<file path="src/rtl/bpsk_tx_controller.sv">
// Frame sequencer for the BPSK modulator: preamble, payload staging with
// underrun padding, flush of the last word and a modulator-off inter-frame gap.
module bpsk_tx_controller #(
  parameter int                    SAMPLE_NUMBER = 256,
  parameter int                    DATA_WIDTH    = 12,
  parameter logic [DATA_WIDTH-1:0] PREAMBLE_WORD = 12'hF0F,
  parameter int                    PREAMBLE_LEN  = 2,
  parameter logic [DATA_WIDTH-1:0] PAD_WORD      = 12'h000,
  parameter int                    GAP_PERIODS   = 4
) (
  input  logic                             clk,
  input  logic                             rst_n,
  input  logic                             s_valid,
  input  logic [DATA_WIDTH-1:0]            s_data,
  input  logic                             s_last,
  output logic                             s_ready,
  output logic                             mod_en,
  output logic [$clog2(SAMPLE_NUMBER)-1:0] mod_cnt,
  output logic [DATA_WIDTH-1:0]            mod_data,
  output logic                             tx_active,
  output logic                             underrun,
  output logic                             frame_done,
  output logic                             busy
);

  localparam int CW = $clog2(SAMPLE_NUMBER);
  localparam int BW = (DATA_WIDTH > 1) ? $clog2(DATA_WIDTH) : 1;
  localparam int PW = $clog2(PREAMBLE_LEN + 1);
  localparam int GW = $clog2(GAP_PERIODS + 1);

  localparam logic [CW-1:0] CNT_MAX  = CW'(SAMPLE_NUMBER - 1);
  localparam logic [BW-1:0] BIT_MAX  = BW'(DATA_WIDTH - 1);
  localparam logic [PW-1:0] PRE_LAST = PW'(PREAMBLE_LEN - 1);
  localparam logic [GW-1:0] GAP_LAST = GW'(GAP_PERIODS - 1);

  localparam logic [2:0] S_IDLE  = 3'd0;
  localparam logic [2:0] S_FILL  = 3'd1;
  localparam logic [2:0] S_PRE   = 3'd2;
  localparam logic [2:0] S_PAY   = 3'd3;
  localparam logic [2:0] S_FLUSH = 3'd4;
  localparam logic [2:0] S_GAP   = 3'd5;

  logic [2:0]            state;
  logic [CW-1:0]         cnt;
  logic [BW-1:0]         bit_cnt;
  logic [PW-1:0]         pre_cnt;
  logic [GW-1:0]         gap_cnt;
  logic [DATA_WIDTH-1:0] stage_data;
  logic                  stage_full;
  logic                  stage_last;
  logic                  last_taken;
  logic                  running;
  logic                  boundary;
  logic                  handshake;

  assign running   = (state != S_IDLE);
  assign boundary  = running && (cnt == CNT_MAX) && (bit_cnt == BIT_MAX);
  assign s_ready   = (state == S_PAY) && !stage_full && !last_taken;
  assign handshake = s_valid && s_ready;

  assign mod_en     = (state == S_FILL) || (state == S_PRE) ||
                      (state == S_PAY)  || (state == S_FLUSH);
  assign tx_active  = (state == S_PRE) || (state == S_PAY) || (state == S_FLUSH);
  assign underrun   = (state == S_PAY) && boundary && !stage_full;
  assign frame_done = (state == S_GAP) && boundary && (gap_cnt == GAP_LAST);
  assign busy       = running;
  assign mod_cnt    = cnt;
  assign mod_data   = stage_data;

  // Sample and bit counters; a word period ends when both wrap together.
  always_ff @(posedge clk or negedge rst_n) begin
    if (!rst_n) begin
      cnt     <= '0;
      bit_cnt <= '0;
    end else if (!running) begin
      cnt     <= '0;
      bit_cnt <= '0;
    end else if (cnt == CNT_MAX) begin
      cnt     <= '0;
      bit_cnt <= (bit_cnt == BIT_MAX) ? '0 : bit_cnt + 1'b1;
    end else begin
      cnt <= cnt + 1'b1;
    end
  end

  always_ff @(posedge clk or negedge rst_n) begin
    if (!rst_n) begin
      state      <= S_IDLE;
      pre_cnt    <= '0;
      gap_cnt    <= '0;
      stage_data <= PREAMBLE_WORD;
      stage_full <= 1'b0;
      stage_last <= 1'b0;
      last_taken <= 1'b0;
    end else begin
      case (state)
        S_IDLE: begin
          if (s_valid) state <= S_FILL;
        end
        S_FILL: begin
          if (boundary) begin
            pre_cnt <= PW'(1);
            if (PREAMBLE_LEN == 1) begin
              stage_data <= PAD_WORD;
              state      <= S_PAY;
            end else begin
              state <= S_PRE;
            end
          end
        end
        S_PRE: begin
          if (boundary) begin
            pre_cnt <= pre_cnt + 1'b1;
            if (pre_cnt == PRE_LAST) begin
              stage_data <= PAD_WORD;
              state      <= S_PAY;
            end
          end
        end
        S_PAY: begin
          // s_ready implies an empty stage, so the commit and a new handshake
          // never contend; a handshake on a boundary lands after the commit.
          if (boundary && stage_full) begin
            stage_full <= 1'b0;
            stage_last <= 1'b0;
            stage_data <= PAD_WORD;
            if (stage_last) state <= S_FLUSH;
          end
          if (handshake) begin
            stage_data <= s_data;
            stage_full <= 1'b1;
            stage_last <= s_last;
            if (s_last) last_taken <= 1'b1;
          end
        end
        S_FLUSH: begin
          if (boundary) begin
            gap_cnt <= '0;
            state   <= S_GAP;
          end
        end
        S_GAP: begin
          if (boundary) begin
            if (gap_cnt == GAP_LAST) begin
              state      <= S_IDLE;
              gap_cnt    <= '0;
              pre_cnt    <= '0;
              stage_data <= PREAMBLE_WORD;
              last_taken <= 1'b0;
            end else begin
              gap_cnt <= gap_cnt + 1'b1;
            end
          end
        end
        default: state <= S_IDLE;
      endcase
    end
  end

endmodule

</file>
<file path="config.mk">
export PLATFORM = asap7
export DESIGN_NAME = bpsk_tx_controller
export DESIGN_NICKNAME = d
export VERILOG_FILES = /design/src/rtl/bpsk_tx_controller.sv
export SDC_FILE = /design/constraint.sdc
export NUM_CORES = 1
export LEC_CHECK = 0
export BUFFER_PORTS_ARGS = -buffer_cell BUFx2_ASAP7_75t_R
export CAP_MARGIN = 25
export CORE_MARGIN = 1
export CORE_UTILIZATION = 40
export CORNER = TC
export DETAILED_ROUTE_END_ITERATION = 7
export PLACE_DENSITY = 0.6
export SLEW_MARGIN = 20
export SYNTH_ARGS = -nofsm -noshare
export SYNTH_HDL_FRONTEND = slang
export SYNTH_SLANG_ARGS = --single-unit
</file>
<file path="constraint.sdc">
# times in ps, capacitances in fF
create_clock -name clk -period 430 [get_ports clk]
set_input_delay 21.5 -clock clk [delete_from_list [all_inputs] [get_ports clk]]
set_output_delay 21.5 -clock clk [all_outputs]
set_load 1 [all_outputs]
</file>
### Word-level counts from Yosys, hierarchy flattened

Cells that the tools add are included.

* add/sub/neg operators: 4
* equality and inequality tests: 22
* multiplexer cells: 39
* reductions and logical operators: 30

Operators with widths (number)
* $mux 12: 6
* $mux 3: 12
* $pmux 12 s3: 1
* $pmux 3 s6: 1
* $mux 8: 2
* $ne 2x2->1 const B: 8
* $mux 4: 3
* $logic_and 1x1->1: 10
* $reduce_and 5->1: 2
* $eq 3x2->1 const B: 3
* $reduce_and 9->1: 1
* $reduce_bool 3->1: 3
* $add 8x1->8 const B: 1
* $eq 8x8->1 const B: 1
* $mux 2: 4
* $ne 2x1->1 const B: 4
* $mux 1: 7
* $eq 3x3->1 const B: 2
* $pmux 2 s3: 1
* $pmux 3 s2: 1
* $reduce_and 6->1: 1
* $reduce_bool 2->1: 3
* $logic_or 1x1->1: 5
* $add 4x1->4 const B: 1
* other kinds (11): 12

* flip-flop bits (word level): 35
* output and inout bits: 26

### Depth between registers and ports, before layout

Gate-level depths: netlist of run 1.

* depth after elaboration: 7
* gate-level depth with buffers: 8
* mapped depth without buffers: 5

### Worst setup path before layout of run 1

Ideal clock, no wire load.

* path kind: reg2reg
* from: register cnt[1] (netlist: mod_cnt[1])
* to: register stage_data[0] (netlist: mod_data[0])
* setup time: 18.9 ps
* data arrival time: 314.8 ps
* data required time: 411.1 ps
* setup slack: 96.3 ps
* stages on the path, launching flop included: 9
* buffers on the path: 3
* period minus slack after synthesis: 333.7 ps
* cell sequence: DFFASRHQNx1 -> OR5x1 -> BUFx3 -> OR5x1 -> BUFx6f -> OA21x2 -> BUFx6f -> NOR3x1 -> OA22x2

* word-level cells in the longest chain between the ends: 6
* elaborated cells on any way between the ends: 8
* classes of those cells: eq/ne: 4; reduce/logical: 4

Ends and longest elaborated chain
* from (decl): RTL line 44 `logic [CW-1:0] cnt;`
* from (signal assigned): RTL line 82 `cnt <= cnt + 1'b1;`
* $eq 8x8->1 (*): RTL line 57 `assign boundary = running && (cnt == CNT_MAX) && (bit_cnt == BIT_MAX);`
* $logic_and 1x1->1 (*) (2 in a row): RTL line 57
* $logic_and 1x1->1: RTL line 123 `if (boundary && stage_full) begin`
* $ne 3x2->1 (no line)
* $reduce_and 6->1 (no line) (*)
* to (signal assigned): RTL line 130 `stage_data <= s_data;`
* to (decl): RTL line 48 `logic [DATA_WIDTH-1:0] stage_data;`

Every way passes the cells marked *; elsewhere a longest branch is shown, timed or not.
A chain may end at the register's enable or synchronous reset.

### Worst setup path after layout of run 1

* from: register cnt[0] (netlist: mod_cnt[0])
* to: register stage_data[0] (netlist: mod_data[0])

Same word-level chain as after synthesis.

==> results.sh, run 1 <==
export IMPL_io_buffers=41
export IMPL_grt_usage_pct=6.33
export IMPL_synth_cells=226
export IMPL_syn_area_um2=30.5
export IMPL_start_util_pct=40.7
export IMPL_regArea_um2=13.3
export IMPL_hold_viol=0
export IMPL_p_leak_uw=0.0296
export IMPL_cp_top_family="simple AND/OR/NAND/NOR gates"
export IMPL_dr_pass1_iters=3
export IMPL_power_uw=281
export IMPL_fin_skew_ps=5.69
export IMPL_status="finished clean"
export IMPL_yosysTopAreaCellShare_pct=43.4
export IMPL_hold_depth=3
export IMPL_antenna_cells=0
export IMPL_worstMarginPinSlew_ps=168
export IMPL_ys_ff_latch=35
export IMPL_first_iter_violations=53
export IMPL_cp_buffers_inverters=0
export IMPL_cp_depth=5
export IMPL_hold_buffers=7
export IMPL_postPlaceCellArea_um2=35.8
export IMPL_gp_congestion=0.512
export IMPL_routedWlPerCell_um=1.59
export IMPL_setup_tns_ps=0
export IMPL_critPathMaxFanout=10
export IMPL_drive_gt1_share_pct=31.9
export IMPL_finalSetupViolations=0
export IMPL_synth_distinct_cells=30
export IMPL_ys_warn_count=1
export IMPL_ys_flop_type="DFFASRHQNx1"
export IMPL_clk_latency_ps=52
export IMPL_antenna_left=0
export IMPL_via_count=2330
export IMPL_yosysMostFrequentCell="DFFASRHQNx1"
export IMPL_crit_chain="OR5x1, OR5x1, OA21x2, NOR3x1, OA22x2"
export IMPL_multiInputGateArea_um2=14.5
export IMPL_yosys_top_cells_area="DFFASRHQNx1, AO21x1, AND3x1"
export IMPL_postSynth_asyncResetShare_pct=100
export IMPL_ctsLongestPathBuffers=2
export IMPL_yosysSeqAreaShare_pct=43.4
export IMPL_cp_start_kind="flip-flop"
export IMPL_fillCellCount=399
export IMPL_wirelength_um=586
export IMPL_die_y_um=10.7
export IMPL_power_per_cell_area_nw_per_um2=7560
export IMPL_vdd_drop_max_uv=1880
export IMPL_finalInstanceArea_um2=37.1
export IMPL_viasPerCell=6.33
export IMPL_maxSlewViolCount=0
export IMPL_synth_area_leader_cell="DFFASRHQNx1"
export IMPL_endpoint_kind="flip-flop"
export IMPL_r2r_slack_ps=51
export IMPL_grt_pass1_vias=2108
export IMPL_ctsHtreeMaxLevel=2
export IMPL_core_um2=75.1
export IMPL_grt_pass1_wl_um=939
export IMPL_path_common_cell="OR5x1"
export IMPL_pin_count=42
export IMPL_syn_area_per_cell_um2=0.135
export IMPL_crit_path_top_delay_cell="OR5x1"
export IMPL_grt_max_degree=36
export IMPL_min_path_type="in -> reg"
export IMPL_final_nets=319
export IMPL_relSlewSlack_pct=47.6
export IMPL_drv_cap=0
export IMPL_synth_common_cells="DFFASRHQNx1, INVx1, AO21x1"
export IMPL_cts_resized_gates=0
export IMPL_die_width_um=10.7
export IMPL_dp_hpwl_um=421
export IMPL_grt_overflow_total=0
export IMPL_drc=0
export IMPL_rows=32
export IMPL_root_buffer="BUFx2"
export IMPL_cts_tree="done"
export IMPL_rsz0062_at_grt="false"
export IMPL_layout_min_cycle_time_ps=379
export IMPL_worstRegToRegCells=5
export IMPL_cts_setup_buffers=0
export IMPL_max_freq_mhz=2640
export IMPL_cp_required_ps=465
export IMPL_cts_buffers=5
export IMPL_clock_sinks=35
export IMPL_path_class="reg -> reg"
export IMPL_crit_path_max_incr_delay_ps=85
export IMPL_dieArea_um2=115
export IMPL_clk_pin_slew_ps=33
export IMPL_area_growth_pct=21.6
export IMPL_cp_arrival_ps=414
export IMPL_fin_crit_sh_pct=88.1
-- layout make-up --
type                       count  area share, %
multi-input combinational    142           39.0
sequential                    35           35.7
timing repair buffer          51           10.1
tap                           64           5.03
tie                           35           4.12
inverter                      33           3.89
clock buffer                   8           2.12
-- through the flow --
step | hold WS, ps | worst slack, ps | std cells | util (%)
final | 4.63 | 51.3 | 368 | 49.4
after detailed placement | 48.6 | 60.8 | 353 | 47.7
after global placement | 48.3 | 63.7 | 353 | 47.7
after global routing | 1.01 | 43.5 | 368 | 49.4
after floorplan | -5.17 | 96.3 | 260 | -
after CTS | 2.04 | 55.2 | 368 | 49.4
-- where the power goes --
part           internal (uW)  total, uW  switching (uW)  leakage, uW
combinational           55.0       96.5            41.5       0.0230
sequential               108        124            15.5      0.00569
clock                   29.6       60.6            31.0     0.000887
-- path summary, 6_finish.rpt --
| kind | startpoint | to |
|---|---|---|
| worst max register to register | mod_cnt[0] | mod_data[0] |
| worst min-delay path | s_data[5] | mod_data[5] |
| worst min register to register | gap_cnt[1] | gap_cnt[1] |
| max in group asynchronous | rst_n | mod_data[0] |
| worst max-delay path | mod_cnt[0] | mod_data[0] |
| min in group asynchronous | rst_n | mod_cnt[6] |
-- kinds of logic (layout without fill, tap and decap cells) --
group           count (synthesis)  in the layout  share of synthesized area (%)
xor+xnor                        4              4                           2.10
other cells                     1             35                          0.143
flops                          35             35                           43.4
compound gates                 51             51                           18.8
buf+inv                        48             92                           9.02
simple gates                   87             87                           26.5
-- layer usage --
metal | part of all wire [%] | wire [um] | vias to the layer above | GRT usage, %
M4 | 8.5 | 50 | 30 | 2.04
M6 | 0 | 0 | 0 | 0
M5 | 4.8 | 28 | 0 | 2.39
M3 | 48 | 279 | 122 | 12.1
M1 | - | - | 889 | -
M7 | 0 | 0 | - | 0
M2 | 39 | 227 | 1289 | 14.6
-- worst register-to-register path: stages (launching register included) --
cell	delay, ps
DFFASRHQNx1	76
OR5x1	73
OR5x1	86
OA21x2	52
NOR3x1	40
OA22x2	35
-- cells in the final DEF, fill, tap and decap left out --
cell type,count
OR2x4,1
TIEHIx1,35
OA211x2,2
AND3x1,19
OR4x2,2
BUFx3,3
AND2x2,7
XNOR2x2,4
OR4x1,2
AO32x1,5
OR3x1,18
NOR3x1,2
OR2x2,4
OA22x2,9
OA31x2,1
BUFx2,54
AO222x2,1
INVx1,33
DFFASRHQNx1,35
AO21x1,20
AND4x1,4
NAND3x1,1
AOI211x1,1
NAND2x1,15
OA21x2,7
OR5x1,3
OAI21x1,5
BUFx8,2
NOR2x1,9
-- state kept, by name (all words and copies together), names as in the netlist --
signal      count
bit_cnt         4
gap_cnt         3
last_taken      1
mod_cnt         8
mod_data       12
pre_cnt         2
stage_full      1
stage_last      1
state           3
No activity file was read; power rests on OpenSTA's default activity.
==> run 2, diff against run 1 <==
- ABC_AREA: default -> 1
- PLACE_DENSITY: 0.6 -> 0.59
==> results.sh, run 2 <==
export IMPL_antenna_cells=0
export IMPL_yosysMostFrequentCell="INVx1"
export IMPL_cp_start_kind="flip-flop"
export IMPL_worstMarginPinSlew_ps=170
export IMPL_status="finished clean"
export IMPL_fin_crit_sh_pct=88.8
export IMPL_grt_overflow_total=0
export IMPL_cts_tree="done"
export IMPL_rows=33
export IMPL_critPathMaxFanout=15
export IMPL_postSynth_asyncResetShare_pct=100
export IMPL_p_sw_uw=41.9
export IMPL_ys_flop_type="DFFASRHQNx1"
export IMPL_routedWlPerCell_um=1.50
export IMPL_cts_setup_buffers=0
export IMPL_rsz0062_at_grt="false"
export IMPL_layout_min_cycle_time_ps=382
export IMPL_dr_pass1_iters=2
export IMPL_postPlaceCellArea_um2=38.8
export IMPL_cp_required_ps=467
export IMPL_yosys_top_cells_area="DFFASRHQNx1, OAI21x1, NAND2x2"
export IMPL_area_growth_pct=22.5
export IMPL_instances_no_fill=394
export IMPL_min_path_type="in -> reg"
export IMPL_syn_area_um2=33.2
export IMPL_clk_latency_ps=55
export IMPL_antenna_left=0
export IMPL_ys_warn_count=1
export IMPL_seqPwrFrac_pct=46.0
export IMPL_drive_gt1_share_pct=36.6
export IMPL_dpl_cell_count=371
export IMPL_io_buffers=41
export IMPL_via_count=2272
export IMPL_grt_pass1_vias=2126
export IMPL_largest_reg_flops=12
export IMPL_pin_count=42
export IMPL_setup_tns_ps=0
export IMPL_synth_area_leader_cell="DFFASRHQNx1"
export IMPL_most_common_layout_cells="BUFx2, INVx1, DFFASRHQNx1, TIEHIx1, NAND2x1"
export IMPL_dp_hpwl_um=444
export IMPL_combPwrFrac_pct=7.1
export IMPL_drc=0
export IMPL_p_leak_uw=0.0347
export IMPL_synth_distinct_cells=33
export IMPL_grt_usage_pct=6.26
export IMPL_syn_area_per_cell_um2=0.141
export IMPL_power_per_cell_area_nw_per_um2=3160
export IMPL_yosysSeqAreaShare_pct=40.0
export IMPL_maxSlewViolCount=0
export IMPL_viasPerCell=5.77
export IMPL_clk_pin_slew_ps=37
export IMPL_finalCoreUtilization_pct=50.3
export IMPL_dieArea_um2=123
export IMPL_fillCellCount=455
export IMPL_ctsHtreeMaxLevel=2
export IMPL_gp_congestion=0.503
export IMPL_endpoint_kind="flip-flop"
export IMPL_fin_skew_ps=6.07
export IMPL_cts_buffers=5
export IMPL_grt_max_degree=36
export IMPL_clock_sinks=35
export IMPL_synth_cells=235
export IMPL_drv_cap=0
export IMPL_switching_share_pct=32.6
export IMPL_hold_viol=0
export IMPL_first_iter_violations=23
export IMPL_power_uw=129
export IMPL_ctsLongestPathBuffers=2
export IMPL_die_width_um=11.1
export IMPL_final_common_cell="BUFx2"
export IMPL_relSlewSlack_pct=46.7
export IMPL_clockPowerShare_pct=46.9
export IMPL_synth_common_cells="INVx1, DFFASRHQNx1, NAND2x1"
export IMPL_cp_arrival_ps=418
export IMPL_core_um2=80.8
export IMPL_internal_power_uw=86.7
export IMPL_max_freq_mhz=2620
export IMPL_die_y_um=11.1
export IMPL_yosysTopAreaCellShare_pct=40.0
export IMPL_path_class="reg -> reg"
export IMPL_finalSetupViolations=0
export IMPL_final_nets=343
export IMPL_finalInstanceArea_um2=40.7
export IMPL_ys_ff_latch=35
export IMPL_wirelength_um=592
export IMPL_root_buffer="BUFx2"
export IMPL_vdd_drop_max_uv=1000
export IMPL_grt_pass1_wl_um=998
export IMPL_start_util_pct=41.1
-- run 2: changes by cell type after synthesis, sizes merged, moves of 4 or more --
| cell | before | now |
|---|---|---|
| XNOR2 | 4 | 0 |
| AND4 | 4 | 0 |
| INV | 33 | 42 |
| NAND2 | 15 | 43 |
| NOR2 | 9 | 22 |
| OR3 | 18 | 2 |
| OAI21 | 5 | 24 |
| OA22 | 9 | 0 |
| OR2 | 5 | 0 |
| AO32 | 5 | 0 |
| NAND3 | 1 | 5 |
| BUF | 15 | 5 |
| AND3 | 19 | 12 |
-- run 2: cells by family (layout without fill, tap and decap cells) --
logic type / after synthesis / after routing / share of synthesized area, %
XOR/XNOR: 2 / 2 / 0.966
other: 1 / 35 / 0.132
AND/OR/NAND/NOR: 95 / 95 / 32.0
buffers and inverters: 47 / 106 / 8.56
AO/OA/AOI/OAI: 55 / 55 / 18.4
flip-flops: 35 / 35 / 40.0
-- run 2: worst paths after layout --
path                       cells after the start  slack, ps        from          end
setup / recovery                              10         48    state[0]  mod_data[3]
hold / removal                                 4          4   s_data[2]  mod_data[2]
setup reg to reg                              10         48    state[0]  mod_data[3]
hold reg to reg                                1         54  gap_cnt[2]   gap_cnt[2]
max in group asynchronous                      2        343       rst_n  mod_data[3]
min in group asynchronous                      2          7       rst_n   mod_cnt[1]
-- run 2: power groups by stage --
stage | logic (uW) | registers, uW | clock network, uW
after global routing | 9.79 | 59.1 | 65.6
final | 9.09 | 59.2 | 60.4
after CTS | 8.60 | 59.2 | 61.8
after floorplan | 2.02 | 61.4 | 0
after global placement | 6.81 | 61.5 | 0
after detailed placement | 6.78 | 61.5 | 0
-- run 2: final cells by class --
cell class / count / area, um^2 / share of cell area (%)
tie: 35 / 1.53 / 3.76
inverter: 42 / 2.08 / 5.13
timing repair buffer: 56 / 4.08 / 10.0
clock inverter: 2 / 0.175 / 0.430
tap: 66 / 1.92 / 4.73
clock buffer: 6 / 0.569 / 1.40
sequential: 35 / 13.3 / 32.6
multi-input combinational: 152 / 17.0 / 41.9
-- run 2: through the flow --
stage,hold WS [ps],setup slack [ps]
global placement,47.2,61.2
floorplan,-5.17,110
detailed placement,47.8,55.2
CTS,0.700,51.0
global route,0.747,35.7
finish,4.41,48.3
-- run 2: layer usage --
layer | up-vias | routed length (um) | track usage (%)
M1 | 886 | - | -
M5 | 0 | 22 | 2.08
M3 | 91 | 274 | 11.3
M6 | 0 | 0 | 0
M4 | 26 | 46 | 2.27
M7 | - | 0 | 0
M2 | 1269 | 248 | 15.2
-- run 2: worst max-delay path, stage by stage (launching register included) --
cell and delay [ps]:
DFFASRHQNx1 94, INVx4 27, NAND2x2 18, NOR2x2 35, INVx1 23, NAND2x1 14, AND3x2 33, NAND2x2 25
NOR2x2 55, NAND2x2 20, NAND2x2 13
-- run 2: repair_timing --
| action | CTS | global route |
|---|---|---|
| gates resized for setup | 0 | 0 |
| endpoints found under the hold margin | 35 | 3 |
| setup endpoints to repair | 0 | 0 |
| hold buffers | 12 | 3 |
==> run 3, diff against run 2 <==
- BUFFER_PORTS_ARGS: -buffer_cell BUFx2_ASAP7_75t_R -> default
- DONT_BUFFER_PORTS: default -> 1
- PLACE_DENSITY: 0.59 -> 0.55
==> results.sh, run 3 (same netlist as run 2, synthesis figures left out) <==
export IMPL_routedLengthm2_um=222
export IMPL_relSlewSlack_pct=47.4
export IMPL_cts_buffers=5
export IMPL_hold_depth=4
export IMPL_grt_usage_pct=5.99
export IMPL_setup_tns_ps=0
export IMPL_max_freq_mhz=2580
export IMPL_dp_hpwl_um=438
export IMPL_worstMarginPinSlew_ps=168
export IMPL_clk_latency_ps=53
export IMPL_antenna_left=0
export IMPL_routedWlPerCell_um=1.59
export IMPL_status="finished clean"
export IMPL_area_growth_pct=16.1
export IMPL_most_common_layout_cells="INVx1, DFFASRHQNx1, TIEHIx1"
export IMPL_viasPerCell=5.74
export IMPL_cts_resized_gates=0
export IMPL_rsz0062_at_grt="false"
export IMPL_grt_pass1_vias=1973
export IMPL_core_um2=80.8
export IMPL_final_common_cell="INVx1"
export IMPL_hold_end="mod_data[8]"
export IMPL_endpoint_kind="flip-flop"
export IMPL_die_width_um=11.1
export IMPL_vdd_drop_max_uv=1130
export IMPL_cp_start_kind="flip-flop"
export IMPL_finalSetupViolations=0
export IMPL_first_iter_violations=62
export IMPL_clk_pin_slew_ps=36
export IMPL_cp_required_ps=467
export IMPL_maxSlewViolCount=0
export IMPL_dr_pass1_iters=2
export IMPL_r2r_start="state[0]"
export IMPL_path_class="reg -> reg"
export IMPL_layout_min_cycle_time_ps=388
export IMPL_fin_skew_ps=4.98
export IMPL_ctsLongestPathBuffers=2
export IMPL_r2r_slack_ps=42
export IMPL_critPathMaxFanout=15
export IMPL_root_buffer="BUFx2"
export IMPL_largest_reg_flops=12
export IMPL_route_m3_wl_um=273
export IMPL_pin_count=42
export IMPL_drc=0
export IMPL_dieArea_um2=123
export IMPL_cts_tree="done"
export IMPL_m4_length_um=54
export IMPL_clock_sinks=35
export IMPL_min_path_type="in -> reg"
export IMPL_cp_arrival_ps=424
export IMPL_drive_gt1_share_pct=30.2
export IMPL_fin_crit_sh_pct=90.1
export IMPL_r2r_end="mod_data[5]"
export IMPL_rows=33
export IMPL_die_y_um=11.1
export IMPL_start_util_pct=41.1
export IMPL_wirelength_um=577
export IMPL_via_count=2090
export IMPL_gp_congestion=0.507
export IMPL_finalCoreUtilization_pct=47.7
export IMPL_p_leak_uw=0.0316
export IMPL_antenna_cells=0
export IMPL_final_nets=313
export IMPL_worstRegToRegCells=10
export IMPL_ctsHtreeMaxLevel=2
export IMPL_power_per_cell_area_nw_per_um2=3340
export IMPL_io_buffers=0
export IMPL_grt_pass1_wl_um=936
export IMPL_hold_viol=0
export IMPL_holdCritStartpoint="s_data[8]"
export IMPL_grt_max_degree=36
export IMPL_grt_overflow_total=0
export IMPL_drv_cap=0
[run 3: cell count changes in the layout (fill, tap and decap cells not counted), sizes merged]
cell and delta:
BUF -29, INV -1
[run 3: final cells by class]
class | instances | area (um^2)
multi-input combinational | 152 | 17.0
tap | 66 | 1.92
fill | 444 | 42.3
clock buffer | 7 | 0.714
timing repair buffer | 26 | 1.90
inverter | 42 | 2.08
clock inverter | 1 | 0.0875
tie | 35 | 1.53
sequential | 35 | 13.3
[run 3: worst max-delay path, cell delays in order (launching register included)]
cell	delay (ps)
DFFASRHQNx1	92
INVx4	24
NAND2x2	23
NOR2x2	34
INVx1	26
NAND2x1	11
AND3x2	21
NAND2x2	32
NOR2x2	57
OAI21x1	22
BUFx2	22
[run 3: power breakdown]
group,switching (uW),internal (uW)
clock network,33.9,28.5
logic,4.96,2.03
registers,0,59.2
[run 3: timing repair]
item                      4_1_cts  5_1_grt
hold endpoints to repair       49        1
setup buffers                   0        0
hold buffers                   25        1
[run 3: metrics by stage]
| step | total power [uW] | hold WS, ps | setup slack [ps] | area [um^2] | cells |
|---|---|---|---|---|---|
| 2_1_floorplan | 63.5 | -5.17 | 110 | 34.7 | 269 |
| 3_3_place_gp | 63.5 | -1.88 | 61.5 | 35.9 | 330 |
| 3_5_place_dp | 63.5 | -1.90 | 56.7 | 35.9 | 330 |
| 4_1_cts | 131 | 2.42 | 42.6 | 38.5 | 363 |
| 5_1_grt | 134 | 0.468 | 29.6 | 38.5 | 364 |
| 6_report | 129 | 3.48 | 42.4 | 38.5 | 364 |
[run 3: how the worst max path moves through the flow]
| stage | start | to | slack [ps] | cells after the start |
|---|---|---|---|---|
| floorplan | state[0] | mod_data[0] | 110 | 11 |
| global placement | state[0] | mod_data[8] | 61 | 10 |
| detailed placement | state[0] | mod_data[11] | 57 | 10 |
| CTS | state[0] | mod_data[4] | 43 | 10 |
| global route | state[0] | mod_data[5] | 30 | 10 |
| finish | state[0] | mod_data[5] | 42 | 10 |
[run 3: layer usage]
metal  vias up  GRT usage, %  part of all wire (%)
M1         826             -                     -
M2        1155          13.0                    38
M3          83          11.7                    47
M4          26          2.56                   9.4
M5           0          1.95                   4.7
M6           0             0                     0
M7           -             0                     0
